--- src/rtl/pc_redirect_ctrl_pkg.sv ---
// Shared types and constants for the fetch-side PC redirect controller.
package branch_pkg;

  typedef enum logic {
    ADDR_PC = 1'b0,
    ADDR_RD = 1'b1
  } addr_mode_e;

  typedef enum logic [1:0] {
    BOOT  = 2'd0,
    RUN   = 2'd1,
    FLUSH = 2'd2
  } redirect_state_e;

  localparam int PC_STEP = 4;

endpackage

--- src/rtl/pc_redirect_ctrl_if.sv ---
// Branch-resolution and fetch-request bundle between execute, fetch and the PC redirect controller.
interface pc_redirect_ctrl_if #(
  parameter int WordSize = 32
);

  logic                stall_in;
  logic                branch_valid;
  logic                branch_taken;
  logic                addr_mode;
  logic [WordSize-1:0] imm;
  logic [WordSize-1:0] rs1d;
  logic [WordSize-1:0] br_pc;
  logic                imem_ready;
  logic [WordSize-1:0] pc_out;
  logic                fetch_valid;
  logic                flush;
  logic                misalign_trap;

  modport master (
    output stall_in, branch_valid, branch_taken, addr_mode, imm, rs1d, br_pc, imem_ready,
    input  pc_out, fetch_valid, flush, misalign_trap
  );

  modport slave (
    input  stall_in, branch_valid, branch_taken, addr_mode, imm, rs1d, br_pc, imem_ready,
    output pc_out, fetch_valid, flush, misalign_trap
  );

endinterface

--- src/rtl/pc_redirect_ctrl_target.sv ---
// Combinational branch target: PC-relative or register-relative (bit0 cleared) add.
module branch_target_calc
  import branch_pkg::*;
#(
  parameter int WordSize = 32
) (
  input  addr_mode_e          addr_mode_i,
  input  logic [WordSize-1:0] imm_i,
  input  logic [WordSize-1:0] rs1d_i,
  input  logic [WordSize-1:0] br_pc_i,
  output logic [WordSize-1:0] target_o
);

  logic [WordSize-1:0] base;
  logic [WordSize-1:0] sum;

  always_comb begin
    base     = (addr_mode_i == ADDR_RD) ? rs1d_i : br_pc_i;
    sum      = base + imm_i;
    target_o = sum;
    if (addr_mode_i == ADDR_RD) begin
      target_o[0] = 1'b0;
    end
  end

endmodule

--- src/rtl/pc_redirect_ctrl.sv ---
// Fetch PC sequencer: sequential advance, taken-branch redirect and fixed-length younger-stage flush.
// Optional misaligned-target trap enabled by defining PC_REDIRECT_MISALIGN_TRAP_EN.
module pc_redirect_ctrl
  import branch_pkg::*;
#(
  parameter int                   WordSize    = 32,
  parameter logic [WordSize-1:0]  ResetVector = '0,
  parameter int                   FlushCycles = 2
) (
  input  logic             clk,
  input  logic             rstn,
  pc_redirect_ctrl_if.slave bus
);

  localparam logic [WordSize-1:0] Step     = WordSize'(PC_STEP);
  localparam logic [2:0]          FlushLen = 3'(FlushCycles);

  redirect_state_e     state_q, state_d;
  logic [WordSize-1:0] pc_q, pc_d;
  logic                fetch_valid_q, fetch_valid_d;
  logic                flush_q, flush_d;
  logic [2:0]          cnt_q, cnt_d;
  logic [WordSize-1:0] target;
  logic                redirect;
  logic                accept;
  logic                misaligned;
  logic                trap_d;

  branch_target_calc #(.WordSize(WordSize)) u_target (
    .addr_mode_i (addr_mode_e'(bus.addr_mode)),
    .imm_i       (bus.imm),
    .rs1d_i      (bus.rs1d),
    .br_pc_i     (bus.br_pc),
    .target_o    (target)
  );

`ifdef PC_REDIRECT_MISALIGN_TRAP_EN
  assign misaligned = (target[1:0] != 2'b00);
`else
  assign misaligned = 1'b0;
`endif

  assign redirect = bus.branch_valid & bus.branch_taken;
  assign accept   = fetch_valid_q & bus.imem_ready & ~bus.stall_in;

  always_comb begin
    state_d       = state_q;
    pc_d          = pc_q;
    fetch_valid_d = fetch_valid_q;
    flush_d       = flush_q;
    cnt_d         = cnt_q;
    trap_d        = 1'b0;
    unique case (state_q)
      BOOT: begin
        state_d       = RUN;
        fetch_valid_d = 1'b1;
      end
      RUN: begin
        // A taken redirect beats both the sequential accept and any stall.
        if (redirect) begin
          if (misaligned) begin
            trap_d = 1'b1;
          end else begin
            pc_d = target;
          end
          state_d       = FLUSH;
          flush_d       = 1'b1;
          fetch_valid_d = 1'b0;
          cnt_d         = FlushLen;
        end else if (accept) begin
          pc_d = pc_q + Step;
        end
      end
      FLUSH: begin
        cnt_d = cnt_q - 3'd1;
        if (cnt_q == 3'd1) begin
          state_d       = RUN;
          flush_d       = 1'b0;
          fetch_valid_d = 1'b1;
        end
      end
      default: begin
        state_d = BOOT;
      end
    endcase
  end

  always_ff @(posedge clk or negedge rstn) begin
    if (!rstn) begin
      state_q       <= BOOT;
      pc_q          <= ResetVector;
      fetch_valid_q <= 1'b0;
      flush_q       <= 1'b0;
      cnt_q         <= 3'd0;
    end else begin
      state_q       <= state_d;
      pc_q          <= pc_d;
      fetch_valid_q <= fetch_valid_d;
      flush_q       <= flush_d;
      cnt_q         <= cnt_d;
    end
  end

`ifdef PC_REDIRECT_MISALIGN_TRAP_EN
  logic trap_q;

  always_ff @(posedge clk or negedge rstn) begin
    if (!rstn) begin
      trap_q <= 1'b0;
    end else begin
      trap_q <= trap_d;
    end
  end

  assign bus.misalign_trap = trap_q;
`else
  assign bus.misalign_trap = 1'b0;
`endif

  assign bus.pc_out      = pc_q;
  assign bus.fetch_valid = fetch_valid_q;
  assign bus.flush       = flush_q;

endmodule

--- src/flat_wrapper.sv ---
// flat-port wrapper written by rule: the top's interface ports become plain ports
module pc_redirect_ctrl_flat import branch_pkg::*;
#(
  parameter int                   WordSize    = 32,
  parameter logic [WordSize-1:0]  ResetVector = '0,
  parameter int                   FlushCycles = 2
)
  (clk, rstn, bus_stall_in, bus_branch_valid, bus_branch_taken, bus_addr_mode, bus_imm, bus_rs1d, bus_br_pc, bus_imem_ready, bus_pc_out, bus_fetch_valid, bus_flush, bus_misalign_trap);
  pc_redirect_ctrl_if #(.WordSize(WordSize)) bus_i ();
  input  logic clk;
  input  logic rstn;
  input wire logic [$bits(bus_i.stall_in)-1:0] bus_stall_in;
  input wire logic [$bits(bus_i.branch_valid)-1:0] bus_branch_valid;
  input wire logic [$bits(bus_i.branch_taken)-1:0] bus_branch_taken;
  input wire logic [$bits(bus_i.addr_mode)-1:0] bus_addr_mode;
  input wire logic [$bits(bus_i.imm)-1:0] bus_imm;
  input wire logic [$bits(bus_i.rs1d)-1:0] bus_rs1d;
  input wire logic [$bits(bus_i.br_pc)-1:0] bus_br_pc;
  input wire logic [$bits(bus_i.imem_ready)-1:0] bus_imem_ready;
  output wire logic [$bits(bus_i.pc_out)-1:0] bus_pc_out;
  output wire logic [$bits(bus_i.fetch_valid)-1:0] bus_fetch_valid;
  output wire logic [$bits(bus_i.flush)-1:0] bus_flush;
  output wire logic [$bits(bus_i.misalign_trap)-1:0] bus_misalign_trap;
  assign bus_i.stall_in = bus_stall_in;
  assign bus_i.branch_valid = bus_branch_valid;
  assign bus_i.branch_taken = bus_branch_taken;
  assign bus_i.addr_mode = bus_addr_mode;
  assign bus_i.imm = bus_imm;
  assign bus_i.rs1d = bus_rs1d;
  assign bus_i.br_pc = bus_br_pc;
  assign bus_i.imem_ready = bus_imem_ready;
  assign bus_pc_out = bus_i.pc_out;
  assign bus_fetch_valid = bus_i.fetch_valid;
  assign bus_flush = bus_i.flush;
  assign bus_misalign_trap = bus_i.misalign_trap;
  pc_redirect_ctrl #(.WordSize(WordSize), .ResetVector(ResetVector), .FlushCycles(FlushCycles)) u_core (.clk(clk), .rstn(rstn), .bus(bus_i));
endmodule
--- config.mk ---
export PLATFORM = asap7
export DESIGN_NAME = pc_redirect_ctrl_flat
export DESIGN_NICKNAME = d
export VERILOG_FILES = /design/src/rtl/pc_redirect_ctrl_pkg.sv /design/src/rtl/pc_redirect_ctrl_if.sv /design/src/rtl/pc_redirect_ctrl_target.sv /design/src/rtl/pc_redirect_ctrl.sv /design/src/flat_wrapper.sv
export SDC_FILE = /design/constraint.sdc
export NUM_CORES = 1
export LEC_CHECK = 0
export BUFFER_PORTS_ARGS = -buffer_cell BUFx2_ASAP7_75t_R
export CAP_MARGIN = 20
export CORE_MARGIN = 1.5
export CORE_UTILIZATION = 30
export CORNER = TC
export DETAILED_ROUTE_END_ITERATION = 10
export PLACE_DENSITY = 0.52
export SYNTH_ARGS = -nofsm -noshare
export SYNTH_HDL_FRONTEND = slang
export SYNTH_SLANG_ARGS = --single-unit
--- constraint.sdc ---
# times in ps, capacitances in fF
create_clock -name clk -period 375 [get_ports clk]
set_input_delay 18.75 -clock clk [delete_from_list [all_inputs] [get_ports clk]]
set_output_delay 18.75 -clock clk [all_outputs]
set_load 1 [all_outputs]
After elaboration in Yosys (flattened, before gate mapping)
Index checks and enable logic that the tools add are counted.
{"block": "classes", "n_reduce_logical": 9, "bitwise": 4, "n_addsub": 3, "n_eq_ne": 5, "n_mux": 15}
{"operator": "32-bit 2-to-1 mux", "n": 3}
{"operator": "32-bit by 3-bit adder with 32-bit output, second input constant", "n": 1}
{"operator": "32-bit adder", "n": 1}
{"operator": "2-bit one-hot mux with 3 select lines", "n": 1}
{"operator": "3-bit one-hot mux with 2 select lines", "n": 1}
{"operator": "2-bit AND reduction", "n": 3}
{"operator": "3-bit AND reduction", "n": 2}
{"operator": "1-bit 2-to-1 mux", "n": 5}
{"operator": "2-bit 2-to-1 mux", "n": 2}
{"operator": "2-bit by 1-bit inequality test with 1-bit output, second input constant", "n": 2}
{"operator": "2-bit nonzero test", "n": 2}
{"operator": "1-bit AND", "n": 3}
{"operator": "3-bit by 1-bit equality test with 1-bit output, second input constant", "n": 1}
{"operator": "3-bit 2-to-1 mux", "n": 1}
{"operator": "1-bit one-hot mux with 3 select lines", "n": 1}
{"operator": "3-bit nonzero test", "n": 1}
{"operator": "3-bit by 1-bit subtractor with 3-bit output, second input constant", "n": 1}
{"operator": "2-bit by 1-bit equality test with 1-bit output, second input constant", "n": 1}
{"operator": "2-bit equality test, second input constant", "n": 1}
{"operator": "2-bit logical NOT", "n": 1}
{"operator": "1-bit one-hot mux with 2 select lines", "n": 1}
{"operator": "1-bit NOT", "n": 1}
{"block": "word_totals", "inputBits": 103, "ff_bits": 39, "wordCells": 41, "out_inout_bits": 35}

Logic depth before layout (Yosys ltp)
Gate-level depths: netlist of run 1.
{"block": "depth", "depth_word": 4, "ltp_mapped": 13, "ltp_nobuf": 12}

Cells and area by module
Synthesis of run 1 repeated with hierarchy kept, for this count alone.
{"block": "unflattened", "hier_cells": 633, "area_unflattened_um2": 74.941}
{"mod": "pc_redirect_ctrl", "seq_area_each_um2": 14.784, "instances": 1, "cells_each": 306, "area_each_um2": 38.841}
{"mod": "branch_target_calc", "seq_area_each_um2": 0.000, "instances": 1, "cells_each": 327, "area_each_um2": 36.100}

Least setup slack after synthesis of run 1
No wires, ideal clock.
{"block": "synth_path", "path_type": "reg-to-reg", "startpoint": "register u_core.pc_q[2], in the netlist u_core.bus.pc_out[2]", "endpoint": "register u_core.pc_q[25], in the netlist u_core.bus.pc_out[25]", "synth_period_minus_slack_ps": 408.8, "required_ps": 356.2, "arrival_time_ps": 390.0, "slack_ps": -33.8, "path_buffers": 1, "path_stages_with_launch": 11, "setup_ps": 18.8, "path_cell_list": "DFFASRHQNx1 -> OR2x2 -> OR5x1 -> OR3x2 -> OR2x2 -> BUFx6f -> OR5x1 -> OAI21x1 -> AND4x1 -> AO21x1 -> OR3x1"}
{"block": "synth_between", "elab_chain_cells": 3}
{"element": "from (decl)", "line_no": "pc_redirect_ctrl.sv:19", "rtl": "logic [WordSize-1:0] pc_q, pc_d;"}
{"element": "from (signal assigned)", "line_no": "pc_redirect_ctrl.sv:91", "rtl": "pc_q <= ResetVector;"}
{"element": "from (signal assigned)", "line_no": "pc_redirect_ctrl.sv:97", "rtl": "pc_q <= pc_d;"}
{"element": "32-bit by 3-bit adder with 32-bit output", "line_no": "pc_redirect_ctrl.sv:71", "rtl": "pc_d = pc_q + Step;"}
{"element": "32-bit 2-to-1 mux", "line_no": "pc_redirect_ctrl.sv:70", "rtl": "end else if (accept) begin"}
{"element": "32-bit 2-to-1 mux", "line_no": "pc_redirect_ctrl.sv:60", "rtl": "if (redirect) begin"}
Every way passes these cells. The select of a mux whose other input is x is not followed.
A chain may end at the register's enable or synchronous reset.

Worst setup path in the final report of run 1
{"block": "layout_path", "startpoint": "register u_core.pc_q[3], in the netlist u_core.bus.pc_out[3]", "endpoint": "register u_core.pc_q[25], in the netlist u_core.bus.pc_out[25]"}
Same word-level chain as after synthesis.

==> results of run 1 <==
-- critical path: stages (launching register included) --
cell and delay, ps:
DFFASRHQNx1 64, OR2x2 29, OR5x1 50, OR3x2 43, OR2x2 28, OR5x1 54
OAI21x1 17, AND4x1 31, AO21x1 18, OR3x1 17
-- state kept, by name, indices dropped and copies added (netlist names) --
| register | flops |
|---|---|
| u_core.state_q | 2 |
| u_core.bus.flush | 1 |
| u_core.bus.pc_out | 32 |
| u_core.bus.fetch_valid | 1 |
| u_core.cnt_q | 3 |
-- per-stage QoR --
stage          instances  utilization, %
6_report             988            40.2
5_1_grt              988            40.2
4_1_cts              987            40.1
3_5_place_dp         977            39.7
3_3_place_gp         977            39.7
2_1_floorplan        649               -
-- Yosys cell counts, drive strengths merged, types with 2 or more instances --
master,n
NOR2,15
AO221,16
OA22,2
AOI21,17
OR2,15
OAI21,7
XOR2,36
AOI22,6
OA211,13
DFFASRHQN,39
AO211,2
NAND2,12
AND2,111
NOR3,2
OR4,12
XNOR2,19
AO22,6
OR3,24
OR5,5
AND4,11
BUF,22
AO21,94
NAND3,3
INV,46
OA21,16
AO32,7
MAJ,28
AO31,3
AND3,17
-- report_power, final --
part           switching [uW]  internal [uW]
Sequential               42.7            180
Clock                    44.6           38.1
Combinational             226            277
-- cells by family after synthesis --
group	count (synthesis)	share of synthesized area (%)
and+or+nand+nor	227	28.5
AOI/OAI and AO/OA	191	28.6
buffers and inverters	68	5.09
xor gates and xnor gates	55	12.2
DFF	39	20.3
adders and majority gates	29	5.33
other	2	0.120
-- cell type report --
cell class	count	area share, %
Clock buffer	6	0.743
Tap cell	114	3.46
Inverter	46	2.11
Multi-Input combinational cell	502	56.5
Timing Repair Buffer	239	19.8
Tie cell	40	1.82
Sequential cell	39	15.4
Clock inverter	2	0.182
-- worst min path at each step --
| stage | endpoint | slack [ps] | start |
|---|---|---|---|
| final | u_core.bus.pc_out[5] | 3 | rstn |
| after global routing | u_core.bus.pc_out[7] | 5 | bus_branch_taken |
| after CTS | u_core.bus.pc_out[7] | 5 | bus_branch_taken |
| after detailed placement | u_core.bus.pc_out[4] | 56 | rstn |
| after global placement | u_core.bus.pc_out[4] | 56 | rstn |
| after floorplan | u_core.bus.fetch_valid | -2 | rstn |
-- layer usage --
metal  up-vias  routed length (microns)  GRT usage, %
M2        3490                      879          16.2
M1        2649                        -             -
M3         299                      876          12.9
M5           0                      100          2.30
M6           0                        0             0
M7           -                        0             0
M4          80                      134          1.82
-- timing repair --
action,CTS,global route
hold endpoints to repair,39,0
setup endpoints to repair,3,4
hold buffers,1,0
setup buffers,1,1
pin swaps,4,1
==> impl_metrics.toml, run 1 <==
[layout]
drive_gt1_share_pct = 56.4
area_growth_pct = 32.0
final_nets = 977
multi_input_area_sq_um = 54.3
seq_area_sq_um = 14.8
layout_common_cells = "BUFx2, AND2x2, BUFx3"
n_fill_cell = 1372
final_common_cell = "BUFx2"
antenna_cells = 0
post-route-cell-area_sq_um = 96.1

[cts]
htreeDepth = 2
clk_pin_slew_worst_paths_ps = 25
cts_sinks = 39
cts_resized = 0
cts_buffers = 5
root_buffer = "BUFx4"
cts_tree = "done"
clock_path_buffers = 2
clock_latency_ps = 58

[die]
pin_count = 138
dieArea_sq_um = 345
rows = 57
fp.dieH_microns = 18.6
start_util_pct = 30.4
coreArea_sq_um = 239
die_w_microns = 18.6

[placed_design]
placed_cell_area_sq_um = 95.0
portBuffers = 136
dpl.hpwl_microns = 1710
pre_cts_slack_ps = -25.0
gp_congestion = 0.559

[setup_path]
worstSetupPathType = "reg -> reg"
worstPathMaxFanout = 4
startpoint = "u_core.bus.pc_out[3]"
reg2reg_to = "u_core.bus.pc_out[25]"
worstSetupStartpointType = "flip-flop"
r2r_slack_ps = 6
end_kind = "flip-flop"
required_ps = 417
r2r_cells = 9
cp.arrival_ps = 411
critPathCapture = "u_core.bus.pc_out[25]"
r2r_start = "u_core.bus.pc_out[3]"

[sta]
holdWs_ps = 3.13
finalMaxSlewViolations = 0
finalHoldViolations = 0
fin_skew_ps = 4.39
min_period_ps = 369
finalCritPeriodShare_pct = 98.4
setup_ws_ps = 5.88
rsz0062_at_grt = "yes"
setup_viol = 0
tightestPinTransition_ps = 185
fin_setup_tns_ps = 0
fmaxAchievable_mhz = 2710
slew_headroom_pct = 42.1

[synthesis]
ys_warn_count = 1
synth_area_per_cell_sq_um = 0.119
async_flop_share_pct = 100
synth_top_cell_by_area = "DFFASRHQNx1"
synthesis.area_sq_um = 72.8
ys_ff_latch = 39
ys_types = 38
synthFlopType = "DFFASRHQNx1"
syn_inst = 611
synth_top_area_share_pct = 20.3
ys_seq_area_share_pct = 20.3
yosys-top-cells-area = "DFFASRHQNx1, AND2x2, AO21x1"

[power_and_ir_drop]
p_total_uw = 808
p_leak_uw = 0.0782
power_density_nw_per_um2 = 8410
peakVddDrop_v = 0.00231

[status]
status = "completed"

[flow_run]
drv_cap = 0

[routing]
vias_per_cell = 6.60
drc = 0
drtAntennaViolNets = 0
dr.pass1.iters = 3
vias = 6518
wl_microns = 1990
wl_per_cell_microns = 2.02
drt_iter0_markers = 105

[global_routing]
grt_overflow = 0
grt_first_pass_wirelength_microns = 3080
track_usage_pct = 6.80
grt_max_degree = 43
first_global_vias = 6209

[worst_hold_path]
hp-class = "in -> async"
Power figures use the tool's default switching activity.
==> inputs of run 2 (changes only) <==
- CORE_UTILIZATION: 30 -> 51
- PLACE_DENSITY: 0.52 -> 0.79
==> run 2 against run 1 <==
Against the previous run: final cell count decreased by 3.8%; first-iteration DRC count increased by 25%; sequential cell count unchanged; clock skew decreased by 0.10 ps; cell area decreased by 1.9%; register-to-register slack improved by 3 ps; clock power about the same; total power decreased by 1.2%; routed wire length decreased by 8.4%; largest power group unchanged; worst setup slack improved by 2.8 ps; critical endpoint is now u_core.bus.pc_out[23].
==> impl_metrics.toml, run 2 (same netlist as run 1, synthesis figures left out) <==
[routing]
top_layer = "M5"
drtAntennaViolNets = 0
vias_per_cell = 7.01
wl_per_cell_microns = 1.92
wl_m2_microns = 680
drc = 0
wl_microns = 1820
dr.pass1.iters = 4
drt_iter0_markers = 131
dr_wl_m4_microns = 235
vias = 6659
wl_m3_microns = 854

[placed_design]
gp_congestion = 0.551
dp_cells = 940
dpl.hpwl_microns = 1570
portBuffers = 136
pre_cts_slack_ps = -28.3

[global_routing]
first_global_vias = 6328
grt_first_pass_wirelength_microns = 2950
track_usage_pct = 9.66
grt_max_degree = 42
grt_overflow = 0

[sta]
slew_headroom_pct = 42.1
fin_skew_ps = 4.29
finalHoldViolations = 0
min_period_ps = 366
tightestPinTransition_ps = 185
finalMaxSlewViolations = 0
finalCritPeriodShare_pct = 97.7
fmaxAchievable_mhz = 2730
rsz0062_at_grt = "no"
setup_ws_ps = 8.67
setup_viol = 0

[layout]
area_growth_pct = 29.5
final_common_cell = "BUFx2"
layout_common_cells = "BUFx2, AND2x2, AO21x1"
drive_gt1_share_pct = 55.9
final_nets = 967
antenna_cells = 0
largest_reg_flops = 32
stdcell_count = 950

[die]
coreArea_sq_um = 139
dieArea_sq_um = 223
die_w_microns = 14.9
fp.dieH_microns = 14.9
rows = 43
pin_count = 138
start_util_pct = 52.6

[power_and_ir_drop]
p_leak_uw = 0.0766
power_density_nw_per_um2 = 8470
pwr-share-comb_pct = 61.5
p_total_uw = 799
internal_power_uw = 486
sw_frac_of_total_pct = 39.2
switchingPower_uw = 313
power_frac_clock_pct = 10.3
peakVddDrop_v = 0.00362
p_seq_share_pct = 28.1

[setup_path]
critical_path.cell_chain = "OR2x2 > OR5x1 > OR3x2 > OR2x2 > OR5x1 > NAND2x1 > OA211x2 > AND4x1 > AOI21x1"
worstSetupStartpointType = "flip-flop"
r2r_cells = 9
worstPathMaxFanout = 4
worstSetupPathType = "reg -> reg"
end_kind = "flip-flop"
cp_slowest_cell = "DFFASRHQNx1"
cp.arrival_ps = 419
max_stage_delay_ps = 64
required_ps = 428

[cts]
htreeDepth = 2
root_buffer = "BUFx4"
clock_latency_ps = 59
cts_tree = "done"
clk_pin_slew_worst_paths_ps = 27
cts_buffers = 5
clock_path_buffers = 2
cts_resized = 0
cts_sinks = 39

[worst_hold_path]
hp-class = "in -> async"

[flow_run]
drv_cap = 0

[status]
status = "completed"
-- run 2: cell count changes in the layout (fill, tap and decap cells not counted) --
cell and change:
INVx5 -1, BUFx8 +1, BUFx6f -2, INVx6 +1
BUFx10 -1, BUFx3 -8
-- run 2: critical path, delay by kind of cell (launching register included) --
| family | cells | cell delay [ps] |
|---|---|---|
| simple gates | 7 | 254 |
| flops | 1 | 64 |
| compound gates | 2 | 41 |
-- run 2: path summary, 6_finish.rpt --
path | start | end | slack [ps]
worst min-delay path | rstn | u_core.bus.pc_out[29] | 0.3
max in group asynchronous | rstn | u_core.bus.pc_out[31] | 330
min in group clk | bus_branch_taken | u_core.bus.pc_out[7] | 9
worst max-delay path | u_core.bus.pc_out[3] | u_core.bus.pc_out[23] | 9
worst min register to register | u_core.bus.flush | u_core.bus.flush | 60
worst max register to register | u_core.bus.pc_out[3] | u_core.bus.pc_out[23] | 9
-- run 2: routing by layer --
layer	global-route usage (%)	vias up
M7	0	-
M1	-	2629
M5	2.12	0
M2	22.2	3528
M6	0	0
M3	19.1	444
M4	3.51	58
-- run 2: per-stage QoR --
step | hold WS (ps) | area, sq um | setup TNS [ps] | util, %
2_1_floorplan | -2.41 | 74.8 | -65.4 | -
3_3_place_gp | 56.1 | 93.3 | -227 | 67.3
3_5_place_dp | 56.0 | 93.3 | -332 | 67.3
4_1_cts | 5.51 | 94.3 | 0 | 68.1
5_1_grt | 4.39 | 94.3 | 0 | 68.1
6_report | 0.292 | 94.3 | 0 | 68.1
-- run 2: final cells by class --
type,instances,area (sq um)
inverter,46,2.03
fill,768,44.3
clock inverter,2,0.190
tap,86,2.51
timing repair buffer,229,18.0
sequential,39,14.8
clock buffer,6,0.685
tie,40,1.75
multi-input combinational,502,54.3
-- run 2: power groups by stage --
stage | Combinational [uW] | Clock [uW] | Sequential, uW
floorplan | 320 | 0 | 230
global route | 515 | 87.0 | 229
detailed placement | 490 | 0 | 228
finish | 492 | 82.6 | 225
CTS | 492 | 83.0 | 224
global placement | 483 | 0 | 227
-- run 2: what timing repair did --
item                                    4_1_cts  5_1_grt
hold buffers                                  1        0
endpoints found under the setup margin        2        0
hold endpoints to repair                     39        0
setup buffers                                 1        0
